File: src/rtl/mul_seq_if.sv
// Request/result bundle between the control unit (master) and the sequential multiplier (slave).
interface mul_seq_if #(
    parameter int WIDTH = 16
);
    logic             start;
    logic [WIDTH-1:0] op_a;
    logic [WIDTH-1:0] op_b;
    logic             busy;
    logic             done;
    logic [WIDTH-1:0] hi;
    logic [WIDTH-1:0] lo;

    modport master (
        output start, op_a, op_b,
        input  busy, done, hi, lo
    );

    modport slave (
        input  start, op_a, op_b,
        output busy, done, hi, lo
    );
endinterface

File: src/rtl/mul_seq_unit.sv
// Sequential shift-add multiplier with HI/LO result registers, one iteration per cycle.
// Optional SIGNED_MUL_EN macro selects a two's-complement multiply (sign-magnitude around the unsigned core).
module mul_seq_unit #(
    parameter int WIDTH = 16
) (
    input  logic       clk,
    input  logic       rst,
    mul_seq_if.slave   bus
);
    localparam int CW = $clog2(WIDTH + 1);
    localparam logic [2*WIDTH-1:0] ZERO_P = '0;

    typedef enum logic [1:0] {IDLE, RUN, DONE} state_t;

    state_t             state_q, state_d;
    logic [WIDTH-1:0]   mcand_q, mcand_d;
    logic [WIDTH-1:0]   mplier_q, mplier_d;
    logic [2*WIDTH:0]   acc_q, acc_d;
    logic [CW-1:0]      cnt_q, cnt_d;
    logic [WIDTH-1:0]   hi_q, hi_d;
    logic [WIDTH-1:0]   lo_q, lo_d;

    logic [2*WIDTH:0]   addend;
    logic [2*WIDTH:0]   sum;
    logic [2*WIDTH:0]   shifted;
    logic [2*WIDTH-1:0] result;
    logic [WIDTH-1:0]   mag_a;
    logic [WIDTH-1:0]   mag_b;

    // Multiplicand is added at bit WIDTH; the carry lands in the extra top bit and is shifted back in.
    assign addend  = mplier_q[0] ? {1'b0, mcand_q, {WIDTH{1'b0}}} : '0;
    assign sum     = acc_q + addend;
    assign shifted = sum >> 1;

`ifdef SIGNED_MUL_EN
    logic sign_q, sign_d;
    logic [WIDTH-1:0] zero_w;

    assign zero_w = '0;
    // The most-negative operand negates to itself, which is the correct unsigned magnitude.
    assign mag_a  = bus.op_a[WIDTH-1] ? (zero_w - bus.op_a) : bus.op_a;
    assign mag_b  = bus.op_b[WIDTH-1] ? (zero_w - bus.op_b) : bus.op_b;
    assign result = sign_q ? (ZERO_P - shifted[2*WIDTH-1:0]) : shifted[2*WIDTH-1:0];
`else
    assign mag_a  = bus.op_a;
    assign mag_b  = bus.op_b;
    assign result = shifted[2*WIDTH-1:0];
`endif

    always_comb begin
        state_d  = state_q;
        mcand_d  = mcand_q;
        mplier_d = mplier_q;
        acc_d    = acc_q;
        cnt_d    = cnt_q;
        hi_d     = hi_q;
        lo_d     = lo_q;
`ifdef SIGNED_MUL_EN
        sign_d   = sign_q;
`endif
        case (state_q)
            IDLE, DONE: begin
                if (bus.start) begin
                    mcand_d  = mag_a;
                    mplier_d = mag_b;
                    acc_d    = '0;
                    cnt_d    = CW'(WIDTH);
`ifdef SIGNED_MUL_EN
                    sign_d   = bus.op_a[WIDTH-1] ^ bus.op_b[WIDTH-1];
`endif
                    state_d  = RUN;
                end else begin
                    state_d  = IDLE;
                end
            end
            RUN: begin
                acc_d    = shifted;
                mplier_d = mplier_q >> 1;
                cnt_d    = cnt_q - CW'(1);
                if (cnt_q == CW'(1)) begin
                    state_d      = DONE;
                    {hi_d, lo_d} = result;
                end
            end
            default: state_d = IDLE;
        endcase
    end

    always_ff @(posedge clk) begin
        if (rst) begin
            state_q  <= IDLE;
            mcand_q  <= '0;
            mplier_q <= '0;
            acc_q    <= '0;
            cnt_q    <= '0;
            hi_q     <= '0;
            lo_q     <= '0;
`ifdef SIGNED_MUL_EN
            sign_q   <= 1'b0;
`endif
        end else begin
            state_q  <= state_d;
            mcand_q  <= mcand_d;
            mplier_q <= mplier_d;
            acc_q    <= acc_d;
            cnt_q    <= cnt_d;
            hi_q     <= hi_d;
            lo_q     <= lo_d;
`ifdef SIGNED_MUL_EN
            sign_q   <= sign_d;
`endif
        end
    end

    assign bus.busy = (state_q == RUN);
    assign bus.done = (state_q == DONE);
    assign bus.hi   = hi_q;
    assign bus.lo   = lo_q;
endmodule
File: src/flat_wrapper.sv
// flat-port wrapper written by rule: the top's interface ports become plain ports
module mul_seq_unit_flat 
#(
    parameter int WIDTH = 16
)
  (clk, rst, bus_start, bus_op_a, bus_op_b, bus_busy, bus_done, bus_hi, bus_lo);
  mul_seq_if #(.WIDTH(WIDTH)) bus_i ();
  input  logic clk;
  input  logic rst;
  input wire logic [$bits(bus_i.start)-1:0] bus_start;
  input wire logic [$bits(bus_i.op_a)-1:0] bus_op_a;
  input wire logic [$bits(bus_i.op_b)-1:0] bus_op_b;
  output wire logic [$bits(bus_i.busy)-1:0] bus_busy;
  output wire logic [$bits(bus_i.done)-1:0] bus_done;
  output wire logic [$bits(bus_i.hi)-1:0] bus_hi;
  output wire logic [$bits(bus_i.lo)-1:0] bus_lo;
  assign bus_i.start = bus_start;
  assign bus_i.op_a = bus_op_a;
  assign bus_i.op_b = bus_op_b;
  assign bus_busy = bus_i.busy;
  assign bus_done = bus_i.done;
  assign bus_hi = bus_i.hi;
  assign bus_lo = bus_i.lo;
  mul_seq_unit #(.WIDTH(WIDTH)) u_core (.clk(clk), .rst(rst), .bus(bus_i));
endmodule
File: config.mk
export PLATFORM = ihp-sg13g2
export DESIGN_NAME = mul_seq_unit_flat
export DESIGN_NICKNAME = d
export VERILOG_FILES = /design/src/rtl/mul_seq_if.sv /design/src/rtl/mul_seq_unit.sv /design/src/flat_wrapper.sv
export SDC_FILE = /design/constraint.sdc
export NUM_CORES = 1
export LEC_CHECK = 0
export ABC_AREA = 1
export BUFFER_PORTS_ARGS = -buffer_cell sg13g2_buf_4
export CAP_MARGIN = 30
export CELL_PAD_IN_SITES_DETAIL_PLACEMENT = 0
export CELL_PAD_IN_SITES_GLOBAL_PLACEMENT = 1
export CORE_MARGIN = 25
export CORE_UTILIZATION = 30
export DETAILED_ROUTE_END_ITERATION = 10
export PLACE_DENSITY = 0.7
export SLEW_MARGIN = 20
export SYNTH_ARGS = -nofsm -noshare
export SYNTH_HDL_FRONTEND = slang
export SYNTH_SLANG_ARGS = --single-unit
File: constraint.sdc
create_clock -name clk -period 1.8 [get_ports clk]
set_input_delay 0 -clock clk [delete_from_list [all_inputs] [get_ports clk]]
set_output_delay 0 -clock clk [all_outputs]
set_load 0.01 [all_outputs]
==> reports/summary.txt, run 1 <==
Post-layout minimum cycle time -> 1930 ps
Final ANT Viol Nets -> 0
Clock transition at path regs -> 30 ps
Detail Placement HPWL -> 14130 um
Final period util -> 1.072
Number of tapcells -> 0
Setup TNS -> -582.7 ps
Worst Max-Slew Pin Slew -> 269.1 ps
Pins over their fanout limit -> 1
Failing checks -> max-fanout violations, negative setup slack
DIE AREA -> 49420 sq um
Synthesized cell area -> 8907 sq um
Area growth, synth to finish -> 38.73%
Switch share -> 0.1664
Post-synthesis compound-gate area fraction -> 0.1727
CP bufs+invs -> 1
Top cells by area in the synthesized netlist -> dfrbpq_1 56%, a21oi_1 7.3%, o21ai_1 5.7%, nand2_1 4.6%, inv_1 4.5%
# diodes -> 0
Internal Pwr Total -> 0.004693 W
Total CTS buffers -> 17
Core Area -> 29230 sq um
Dominant cell type by area after synthesis -> dfrbpq_1
Seq pwr share -> 0.570
Switching Power -> 0.0009367 W
Final #Nets -> 865
Total leakage power -> 1125 nW
Maximum vdd drop -> 14.61 mV
Xor and xnor area share after synthesis -> 0.02119
CTS tree -> built
HP Class -> input port to flop
DR vias -> 4392
Initial antenna violation count -> 0
Portion of netlist area occupied by mux cells -> 0
Yosys top cell area share -> 0.5611
Fmax -> 518.3 MHz
DP Area -> 10830 sq um
Die height -> 222.3 um
Share of cells above drive strength 1 -> 0.1420
Pins Over Slew Limit -> 0
Number of DRC markers in iteration 0 -> 166
Synth Flop Type -> dfrbpq_1
# H-tree levels -> 4
Final setup viols -> 10
Clock Tree Buf Depth -> 2
Pwr dens -> 455.7 nW/um^2
Final Hold Fails -> 0
Vias per inst -> 5.241
Die X -> 222.3 um
Dpl cells -> 760
Largest net degree at the start of global routing -> 17
Number of max-cap violations -> 0
Slowest stage delay, CP -> 220 ps
Initial Util -> 0.3047
Port bufs -> 68
Final Non-Filler Cells -> 838
1st-pass router iterations -> 4
Critical Path AT -> 2100 ps
Yosys cell types -> 23
Avg Inst Size Synth -> 15.79 sq um
Overall routing resource usage -> 0.05190
# clock sinks -> 102
Synth warn -> 1
Cell area after layout -> 12360 sq um
Largest family of logic cells by synthesized area -> compound AO/OA/AOI/OAI gates
Hold Slack -> 42.08 ps
Row count -> 45
Post-Synthesis Cells -> 564
Critical path's slowest cell -> dfrbpq_2
CTS root buffer -> buf_8
CP Max Fanout -> 6
Critical Path Source Type -> flop
Worst slack, placed -> -95.65 ps
Register area share after synthesis -> 0.5611
Total gr overflow -> 0
RSZ-0062 raised after global routing -> yes
Ports -> 69
Status -> finished, violations left
Worst path top cell family by delay -> simple AND/OR/NAND/NOR gates
Fillers -> 1816
Kind of critical path -> flop to flop
Clock power frac -> 0.361
Crit-path cells -> nand3_1 > o21ai_1 > buf_1 > nand2_2 > nand2_2 > nand2_2 > nand2_2 > nand2_2 > nand2_2 > nand2_2 > nand3_1 > nand3_1 > nand2_2 > nand2_2 > nand2_2 > nand3_1 > nand2_2 > nand3_1 > nand2_2 > nand2_2 > nand2_2 > nand3_1 > a21oi_1
Slew margin rel. -> 0.8927
Worst path most repeated cell -> nand2_2
Clock Skews -> 4.819 ps
Simple-gate portion of the synthesized area -> 0.1691
Setup crit end kind -> flop
Required time of the worst setup path -> 1970 ps
Comb power frac -> 0.070
Final worst setup slack -> -129.5 ps
Wire length per cell -> 21.95 um
RD Place Congestion -> 0.4903
First-pass GRT wire length -> 29320 um
Vias in the first global route -> 4654
Flops & latches, synth -> 102
DRC -> 0
Worst skew pair latency -> 300 ps
WL final -> 18390 um
## synthesized netlist by cell type (2+ instances only)
| library cell | number |
|---|---|
| and2_1 | 2 |
| nand2b_1 | 5 |
| o21ai_1 | 56 |
| buf_1 | 33 |
| a21o_1 | 2 |
| nor3_1 | 9 |
| nand2_2 | 16 |
| nor2_1 | 35 |
| xor2_1 | 8 |
| and3_1 | 3 |
| nand2_1 | 57 |
| a21oi_1 | 72 |
| or2_1 | 2 |
| xnor2_1 | 5 |
| a221oi_1 | 7 |
| nor2b_1 | 14 |
| dfrbpq_1 | 102 |
| inv_1 | 73 |
| nand3_1 | 37 |
| a22oi_1 | 23 |
## cell families after synthesis
family,after synthesis
flip-flops,102
AND/OR/NAND/NOR,180
other,1
AO/OA/AOI/OAI,160
XOR/XNOR,13
buffers and inverters,108
## path summary, 6_finish.rpt
kind | from | endpoint | slack, ps | cells after the start
worst max-delay path | u_core.mplier_q[0]$_SDFFE_PP0P_ | u_core.acc_q[30]$_SDFFE_PP0P_ | -130 | 23
worst min-delay path | bus_op_b[0] | u_core.mplier_q[0]$_SDFFE_PP0P_ | 40 | 3
worst max register to register | u_core.mplier_q[0]$_SDFFE_PP0P_ | u_core.acc_q[30]$_SDFFE_PP0P_ | -130 | 23
worst min register to register | u_core.bus.lo[2]$_SDFFE_PP0P_ | u_core.bus.lo[2]$_SDFFE_PP0P_ | 300 | 2
## state kept, by name, summed over array words and instances, names as in the netlist
| register | count |
|---|---|
| u_core.acc_q | 31 |
| u_core.bus.hi | 16 |
| u_core.cnt_q | 5 |
| u_core.bus.lo | 16 |
| u_core.mplier_q | 16 |
| u_core.state_q | 2 |
| u_core.mcand_q | 16 |
## power groups by stage
stage | registers [W] | clock network, W | logic, W
3_3_place_gp | 0.00323 | 0 | 0.000337
6_report | 0.00321 | 0.00203 | 0.000391
2_1_floorplan | 0.00322 | 0 | 0.000199
5_1_grt | 0.00321 | 0.00217 | 0.000441
4_1_cts | 0.00321 | 0.00209 | 0.000391
3_5_place_dp | 0.00323 | 0 | 0.000342
## worst min-delay path: stages
cell	delay (ps)
buf_4	70
a22oi_1	110
a21oi_1	90
## final cells by class
class                   count  area, sq um  area share
clock buffers              17        749.3     0.06065
tie cells                 102        740.3     0.05991
flip-flops and latches    102         4999      0.4046
multi-input cells         353         3270      0.2646
inverters                  73        401.0     0.03245
repair buffers            181         2143      0.1734
clock inverters            10        54.43    0.004405
## repair_timing
item                       4_1_cts  5_1_grt
setup endpoints to repair       10       14
gates resized for setup          6       10
hold endpoints to repair        32        0
setup buffers                   24        4
hold buffers                    32        0
pin swaps                        3        2
## layer usage
metal   wire length [um]  share of wire  vias to the layer above  track usage
Metal5                 0              0                        -            0
Metal4               341          0.019                        0     0.001169
Metal3              8121           0.44                       70      0.08397
Metal2              9927           0.54                     1934       0.1272
Metal1                 -              -                     2388            -
## placed cells by master (no fill, tap or decap), drive strengths merged
master,count
nand3,37
nor2,35
a21o,2
a21oi,72
dfrbpq,102
nand2,73
and2,2
nand2b,5
a22oi,23
xor2,8
o21ai,56
or2,2
dlygate4sd3,32
nor2b,14
inv,83
xnor2,5
buf,166
and3,3
nor3,9
a221oi,7
tiehi,102
## through the flow
stage	util	power (W)
CTS	0.4227	0.005685
detailed placement	0.3704	0.003576
global placement	0.3704	0.003569
floorplan	-	0.003424
global route	0.4227	0.005819
finish	0.4227	0.005631
No activity file was read; power rests on OpenSTA's default activity.
==> inputs of run 2 (changes only) <==
ABC_CLOCK_PERIOD_IN_PS = 1840   (was default)
PLACE_DENSITY = 0.68   (was 0.7)
clock period = 1.84 ns   (was 1.8 ns; I/O delays follow)
==> run 2 against run 1 <==
  * The run still ends with max-fanout violations, negative setup slack unresolved
  * Utilization is 0.20 points lower
  * Critical path depth unchanged
  * Worst hold slack got worse by 8.8 ps
  * Via count is 1.4% lower
  * Count of clock-buffer cells in the layout did not move
  * Wire length is 2.5% lower
  * Flip-flop and latch count is the same
  * Die area stayed put
  * Largest cell class unchanged
==> reports/summary.txt, run 2 (same netlist as run 1, synthesis figures left out) <==
Status -> finished, violations left (unchanged)
Failing checks -> max-fanout violations, negative setup slack (unchanged)
DRC -> 0 (unchanged)
Die X -> 222.3 um (unchanged)
Final worst setup slack -> -45.85 ps (was -129.5 ps)
First-pass GRT wire length -> 28790 um (was 29320 um)
Most common cell after layout, fill and taps aside -> tiehi (unchanged)
Setup crit end kind -> flop (unchanged)
Register area -> 5002 sq um (was 4999 sq um)
Worst Max-Slew Pin Slew -> 324.1 ps (was 269.1 ps)
Fmax -> 530.3 MHz (was 518.3 MHz)
Crit path to -> u_core.acc_q[30]$_SDFFE_PP0P_ (unchanged)
# diodes -> 0 (unchanged)
Die height -> 222.3 um (unchanged)
Largest net degree at the start of global routing -> 17 (unchanged)
Crit Reg-Reg Startpoint -> u_core.mplier_q[0]$_SDFFE_PP0P_ (unchanged)
Gr busiest metal -> Metal2 (unchanged)
Area growth, synth to finish -> 38.05% (was 38.73%)
Slew margin rel. -> 0.8707 (was 0.8927)
CTS tree -> built (unchanged)
Finished Core Util -> 0.4207 (was 0.4227)
Maximum vdd drop -> 4.069 mV (was 14.61 mV)
Final #Nets -> 861 (was 865)
Crit-path cells -> buf_2 > a21oi_2 > o21ai_1 > nand2_2 > nand2_2 > nand2_2 > nand2_2 > nand2_2 > nand2_2 > nand2_2 > nand3_1 > nand3_1 > nand2_2 > nand2_2 > nand2_2 > nand3_1 > nand2_2 > nand3_1 > nand2_2 > nand2_2 > nand2_2 > nand3_1 > a21oi_1 (was nand3_1 > o21ai_1 > buf_1 > nand2_2 > nand2_2 > nand2_2 > nand2_2 > nand2_2 > nand2_2 > nand2_2 > nand3_1 > nand3_1 > nand2_2 > nand2_2 > nand2_2 > nand3_1 > nand2_2 > nand3_1 > nand2_2 > nand2_2 > nand2_2 > nand3_1 > a21oi_1)
Initial antenna violation count -> 0 (unchanged)
Critical path's slowest cell -> dfrbpq_2 (unchanged)
Most flops, register -> u_core.acc_q (unchanged)
Core Area -> 29230 sq um (unchanged)
HP Class -> input port to flop (unchanged)
CP Max Fanout -> 5 (was 6)
Slowest stage delay, CP -> 220 ps (about the same)
Worst skew pair latency -> 300 ps (about the same)
Metal4 usage -> 0 (was 0.001169)
Initial Util -> 0.3047 (unchanged)
Required time of the worst setup path -> 2010 ps (was 1970 ps)
Critical Path AT -> 2050 ps (was 2100 ps)
Clock Tree Buf Depth -> 2 (unchanged)
Reg-to-reg endpoint -> u_core.acc_q[30]$_SDFFE_PP0P_ (unchanged)
Kind of critical path -> flop to flop (unchanged)
Max reg flops -> 31 (unchanged)
Final Hold Fails -> 0 (unchanged)
GRT Metal2 Usage -> 0.1204 (was 0.1272)
Area of the multi-input gates -> 3257 sq um (was 3270 sq um)
Seq pwr share -> 0.571 (was 0.570)
CTS root buffer -> buf_8 (unchanged)
Total CTS buffers -> 17 (unchanged)
DP Area -> 10750 sq um (was 10830 sq um)
Post-layout minimum cycle time -> 1886 ps (was 1930 ps)
FF-to-FF setup slack -> -50 ps (was -130 ps)
Clock power frac -> 0.360 (was 0.361)
Worst path top cell family by delay -> simple AND/OR/NAND/NOR gates (unchanged)
Ports -> 69 (unchanged)
Share of cells above drive strength 1 -> 0.1391 (was 0.1420)
RD Place Congestion -> 0.4856 (was 0.4903)
# clock sinks -> 102 (unchanged)
Final period util -> 1.025 (was 1.072)
1st-pass router iterations -> 4 (unchanged)
R2R depth -> 23 (unchanged)
Vias in the first global route -> 4669 (was 4654)
CP bufs+invs -> 1 (unchanged)
Dpl cells -> 752 (was 760)
Port bufs -> 68 (unchanged)
Cell area after layout -> 12300 sq um (was 12360 sq um)
Power Total -> 0.005494 W (was 0.005631 W)
Clock Skews -> 4.679 ps (was 4.819 ps)
Switch share -> 0.1648 (was 0.1664)
Overall routing resource usage -> 0.05061 (was 0.05190)
Number of max-cap violations -> 0 (unchanged)
Final ANT Viol Nets -> 0 (unchanged)
Final Non-Filler Cells -> 834 (was 838)
DR vias -> 4330 (was 4392)
Pins Over Slew Limit -> 0 (unchanged)
Number of tapcells -> 0 (unchanged)
Vias per inst -> 5.192 (was 5.241)
Worst path most repeated cell -> nand2_2 (unchanged)
Pwr dens -> 446.8 nW/um^2 (was 455.7 nW/um^2)
Pins over their fanout limit -> 1 (unchanged)
DIE AREA -> 49420 sq um (unchanged)
RSZ-0062 raised after global routing -> yes (unchanged)
Row count -> 45 (unchanged)
Grt Metal3 use -> 0.08558 (was 0.08397)
Critical path origin -> u_core.mplier_q[0]$_SDFFE_PP0P_ (unchanged)
Fillers -> 1830 (was 1816)
Setup TNS -> -142.6 ps (was -582.7 ps)
Internal Pwr Total -> 0.004587 W (was 0.004693 W)
WL final -> 17940 um (was 18390 um)
Total leakage power -> 1125 nW (about the same)
Comb power frac -> 0.069 (was 0.070)
Number of DRC markers in iteration 0 -> 144 (was 166)
Final setup viols -> 6 (was 10)
Wire length per cell -> 21.51 um (was 21.95 um)
Switching Power -> 0.0009051 W (was 0.0009367 W)
Total gr overflow -> 0 (unchanged)
Detail Placement HPWL -> 13820 um (was 14130 um)
# H-tree levels -> 4 (unchanged)
WP depth -> 23 (unchanged)
Commonest non-fill, non-tap cells in the layout -> 102 x tiehi, 99 x dfrbpq_1, 82 x inv_1, 71 x buf_1, 69 x a21oi_1 (was 102 x tiehi, 101 x dfrbpq_1, 81 x inv_1, 75 x buf_1, 69 x buf_4)
Critical Path Source Type -> flop (unchanged)
Clock transition at path regs -> 30 ps (about the same)
-- run 2: how the worst min path moves through the flow --
stage,slack [ps],end,start,cells after the start
3_3_place_gp,190,u_core.state_q[1]$_SDFFE_PP0P_,rst,2
2_1_floorplan,130,u_core.mplier_q[15]$_SDFFE_PP0P_,bus_op_b[15],2
5_1_grt,70,u_core.mcand_q[15]$_SDFFE_PP0P_,bus_start,3
4_1_cts,50,u_core.mplier_q[0]$_SDFFE_PP0P_,bus_op_b[0],3
6_report,30,u_core.mplier_q[0]$_SDFFE_PP0P_,bus_op_b[0],3
3_5_place_dp,180,u_core.state_q[1]$_SDFFE_PP0P_,rst,2
-- run 2: metal layers --
| layer | part of all wire | wire length, um |
|---|---|---|
| Metal5 | 0.00028 | 5 |
| Metal4 | 0.0072 | 129 |
| Metal3 | 0.46 | 8163 |
| Metal2 | 0.54 | 9638 |
-- run 2: repair_timing --
action	CTS	global route
hold buffers	32	0
pin swaps	0	5
setup buffers	17	10
endpoints found under the hold margin	33	0
resized for setup	2	11
endpoints found under the setup margin	5	14
-- run 2: through the flow --
| stage | worst slack (ps) | hold WS, ps |
|---|---|---|
| 2_1_floorplan | 140.4 | 128.4 |
| 3_3_place_gp | 33.91 | 194.0 |
| 3_5_place_dp | -56.94 | 182.2 |
| 4_1_cts | 0.9128 | 49.17 |
| 5_1_grt | -211.9 | 69.19 |
| 6_report | -45.85 | 33.31 |
-- run 2: power by group through the flow --
| stage | combinational, W | sequential, W | clock (W) |
|---|---|---|---|
| 6_report | 0.000380 | 0.00314 | 0.00198 |
| 5_1_grt | 0.000431 | 0.00314 | 0.00211 |
| 4_1_cts | 0.000377 | 0.00314 | 0.00203 |
| 3_5_place_dp | 0.000328 | 0.00316 | 0 |
| 3_3_place_gp | 0.000324 | 0.00316 | 0 |
| 2_1_floorplan | 0.000195 | 0.00315 | 0 |
-- run 2: final cells by class --
type	instances	share of cell area
Tie cell	102	0.06020
Multi-Input combinational cell	353	0.2649
Clock inverter	10	0.004427
Sequential cell	102	0.4068
Inverter	73	0.03246
Timing Repair Buffer	177	0.1703
Clock buffer	17	0.06094
-- run 2: tightest hold or removal path: stages --
cell,delay (ps)
buf_4,60
a22oi_1,120
a21oi_1,100
==> inputs of run 3 (changes only) <==
CAP_MARGIN = default   (was 30)
CORE_UTILIZATION = 46   (was 30)
PLACE_DENSITY = 0.93   (was 0.68)
REMOVE_ABC_BUFFERS = 1   (was default)
==> run 3 against run 2 <==
  * The flow still finishes with violations (max-fanout violations, negative setup slack)
  * Wire length increased by 0.45%
  * Die area decreased by 28%
  * Clock skew increased by 4.0 ps
  * Critical endpoint unchanged
  * Largest cell class unchanged
  * Largest power group unchanged
==> reports/summary.txt, run 3 (same netlist as run 1, synthesis figures left out) <==
Die X -> 189.2 um (was 222.3 um)
DIE AREA -> 35780 sq um (was 49420 sq um)
Total gr overflow -> 0 (unchanged)
Required time of the worst setup path -> 2050 ps (was 2010 ps)
DP Area -> 10740 sq um (was 10750 sq um)
Failing checks -> max-fanout violations, negative setup slack (unchanged)
Final #Nets -> 880 (was 861)
Cell area after layout -> 12110 sq um (was 12300 sq um)
CP Max Fanout -> 6 (was 5)
Max reg flops -> 31 (unchanged)
Number of DRC markers in iteration 0 -> 191 (was 144)
Worst slack, placed -> -120.5 ps (was -56.94 ps)
First-pass GRT wire length -> 29100 um (was 28790 um)
Final Non-Filler Cells -> 853 (was 834)
Slew margin rel. -> 0.9123 (was 0.8707)
Pins over their fanout limit -> 1 (unchanged)
Most common cell after layout, fill and taps aside -> tiehi (unchanged)
Kind of critical path -> flop to flop (unchanged)
Port bufs -> 68 (unchanged)
Post-layout minimum cycle time -> 1937 ps (was 1886 ps)
Share of cells above drive strength 1 -> 0.1419 (was 0.1391)
Setup crit end kind -> flop (unchanged)
Ports -> 69 (unchanged)
Clock Tree Buf Depth -> 2 (unchanged)
Power Total -> 0.004744 W (was 0.005494 W)
Pins Over Slew Limit -> 0 (unchanged)
Initial Util -> 0.4735 (was 0.3047)
Overall routing resource usage -> 0.06858 (was 0.05061)
Commonest non-fill, non-tap cells in the layout -> 102 x tiehi, 99 x dfrbpq_1, 93 x buf_1, 81 x inv_1, 69 x buf_4 (was 102 x tiehi, 99 x dfrbpq_1, 82 x inv_1, 71 x buf_1, 69 x a21oi_1)
Most flops, register -> u_core.acc_q (unchanged)
Clock transition at path regs -> 40 ps (was 30 ps)
Dpl cells -> 751 (was 752)
Worst Max-Slew Pin Slew -> 219.9 ps (was 324.1 ps)
Final Hold Fails -> 0 (unchanged)
Wire length per cell -> 21.12 um (was 21.51 um)
Total leakage power -> 495.5 nW (was 1125 nW)
Number of tapcells -> 0 (unchanged)
# H-tree levels -> 4 (unchanged)
CTS tree -> built (unchanged)
Detail Placement HPWL -> 13180 um (was 13820 um)
Area growth, synth to finish -> 35.91% (was 38.05%)
Final ANT Viol Nets -> 0 (unchanged)
WL Metal3 -> 7335 um (was 8163 um)
1st-pass router iterations -> 4 (unchanged)
Final period util -> 1.053 (was 1.025)
Hold Crit Depth -> 5 (was 3)
Pwr dens -> 391.9 nW/um^2 (was 446.8 nW/um^2)
Vias per inst -> 5.291 (was 5.192)
HP Class -> input port to flop (unchanged)
DRC -> 0 (unchanged)
Total CTS buffers -> 17 (unchanged)
Maximum vdd drop -> 6.705 mV (was 4.069 mV)
CTS root buffer -> buf_4 (was buf_8)
Die height -> 189.2 um (was 222.3 um)
Worst skew pair latency -> 340 ps (was 300 ps)
DR vias -> 4513 (was 4330)
R2R depth -> 21 (was 23)
Largest net degree at the start of global routing -> 17 (unchanged)
RD Place Congestion -> 0.5031 (was 0.4856)
RSZ-0062 raised after global routing -> yes (unchanged)
# diodes -> 0 (unchanged)
Initial antenna violation count -> 0 (unchanged)
Setup TNS -> -506.2 ps (was -142.6 ps)
Critical Path Source Type -> flop (unchanged)
# clock sinks -> 102 (unchanged)
Row count -> 36 (was 45)
Wl on Metal2 -> 9903 um (was 9638 um)
Critical Path AT -> 2150 ps (was 2050 ps)
Fmax -> 516.4 MHz (was 530.3 MHz)
Clock Skews -> 8.666 ps (was 4.679 ps)
Final worst setup slack -> -96.64 ps (was -45.85 ps)
Core Area -> 18810 sq um (was 29230 sq um)
WL Metal4 -> 777 um (was 129 um)
Status -> finished, violations left (unchanged)
Final setup viols -> 9 (was 6)
WL final -> 18020 um (was 17940 um)
Vias in the first global route -> 4628 (was 4669)
Number of max-cap violations -> 0 (unchanged)
[run 3: path summary, 6_finish.rpt]
check             slack, ps                            start                          endpoint
setup / recovery       -100  u_core.mplier_q[0]$_SDFFE_PP0P_     u_core.acc_q[30]$_SDFFE_PP0P_
hold / removal           40                        bus_start  u_core.mplier_q[15]$_SDFFE_PP0P_
setup reg to reg       -100  u_core.mplier_q[0]$_SDFFE_PP0P_     u_core.acc_q[30]$_SDFFE_PP0P_
hold reg to reg         290  u_core.mcand_q[15]$_SDFFE_PP0P_   u_core.mcand_q[15]$_SDFFE_PP0P_
[run 3: final cells by class]
| type | count | area, sq um |
|---|---|---|
| clock inverters | 10 | 54.43 |
| flip-flops and latches | 102 | 5002 |
| multi-input cells | 353 | 3290 |
| clock buffers | 17 | 391.9 |
| repair buffers | 196 | 2226 |
| inverters | 73 | 401.0 |
| tie cells | 102 | 740.3 |
| fillers | 940 | 6706 |
[run 3: layer usage]
metal | GRT usage | part of all wire
Metal2 | 0.1815 | 0.55
Metal3 | 0.1008 | 0.41
Metal4 | 0.001237 | 0.043
Metal5 | 0 | 0.00017
[run 3: power by group]
group / internal (W) / switching, W / total [W]
registers: 0.00310 / 0.0000305 / 0.00313
clock network: 0.000673 / 0.000566 / 0.00124
logic: 0.000160 / 0.000214 / 0.000375
total: 0.00393 / 0.000810 / 0.00474
[run 3: repair_timing]
| item | in CTS | in global routing |
|---|---|---|
| setup buffers | 52 | 13 |
| pin swaps | 3 | 9 |
| endpoints found under the setup margin | 8 | 18 |
| hold buffers | 34 | 0 |
| endpoints found under the hold margin | 36 | 0 |
| gates resized for setup | 4 | 16 |
[run 3: metrics by stage]
step | hold slack [ps] | util
finish | 41.34 | 0.6435
detailed placement | 201.3 | 0.5709
global placement | 198.2 | 0.5709
CTS | 40.35 | 0.6447
floorplan | 52.72 | -
global route | 24.36 | 0.6435
[run 3: critical path, cell delays in order (launching register included)]
cell and delay [ps]:
dfrbpq_2 210, nand3_1 120, o21ai_1 160, nand2_2 80
nand2_2 40, nand2_2 60, nand2_2 40, nand2_2 50
nand2_2 40, nand2_2 60, nand3_1 60, nand3_1 120
nand2_2 60, nand2_2 50, nand2_2 40, nand3_1 110
nand2_2 60, nand3_1 120, nand2_2 70, nand3_1 120
nand3_1 90, a21oi_1 60
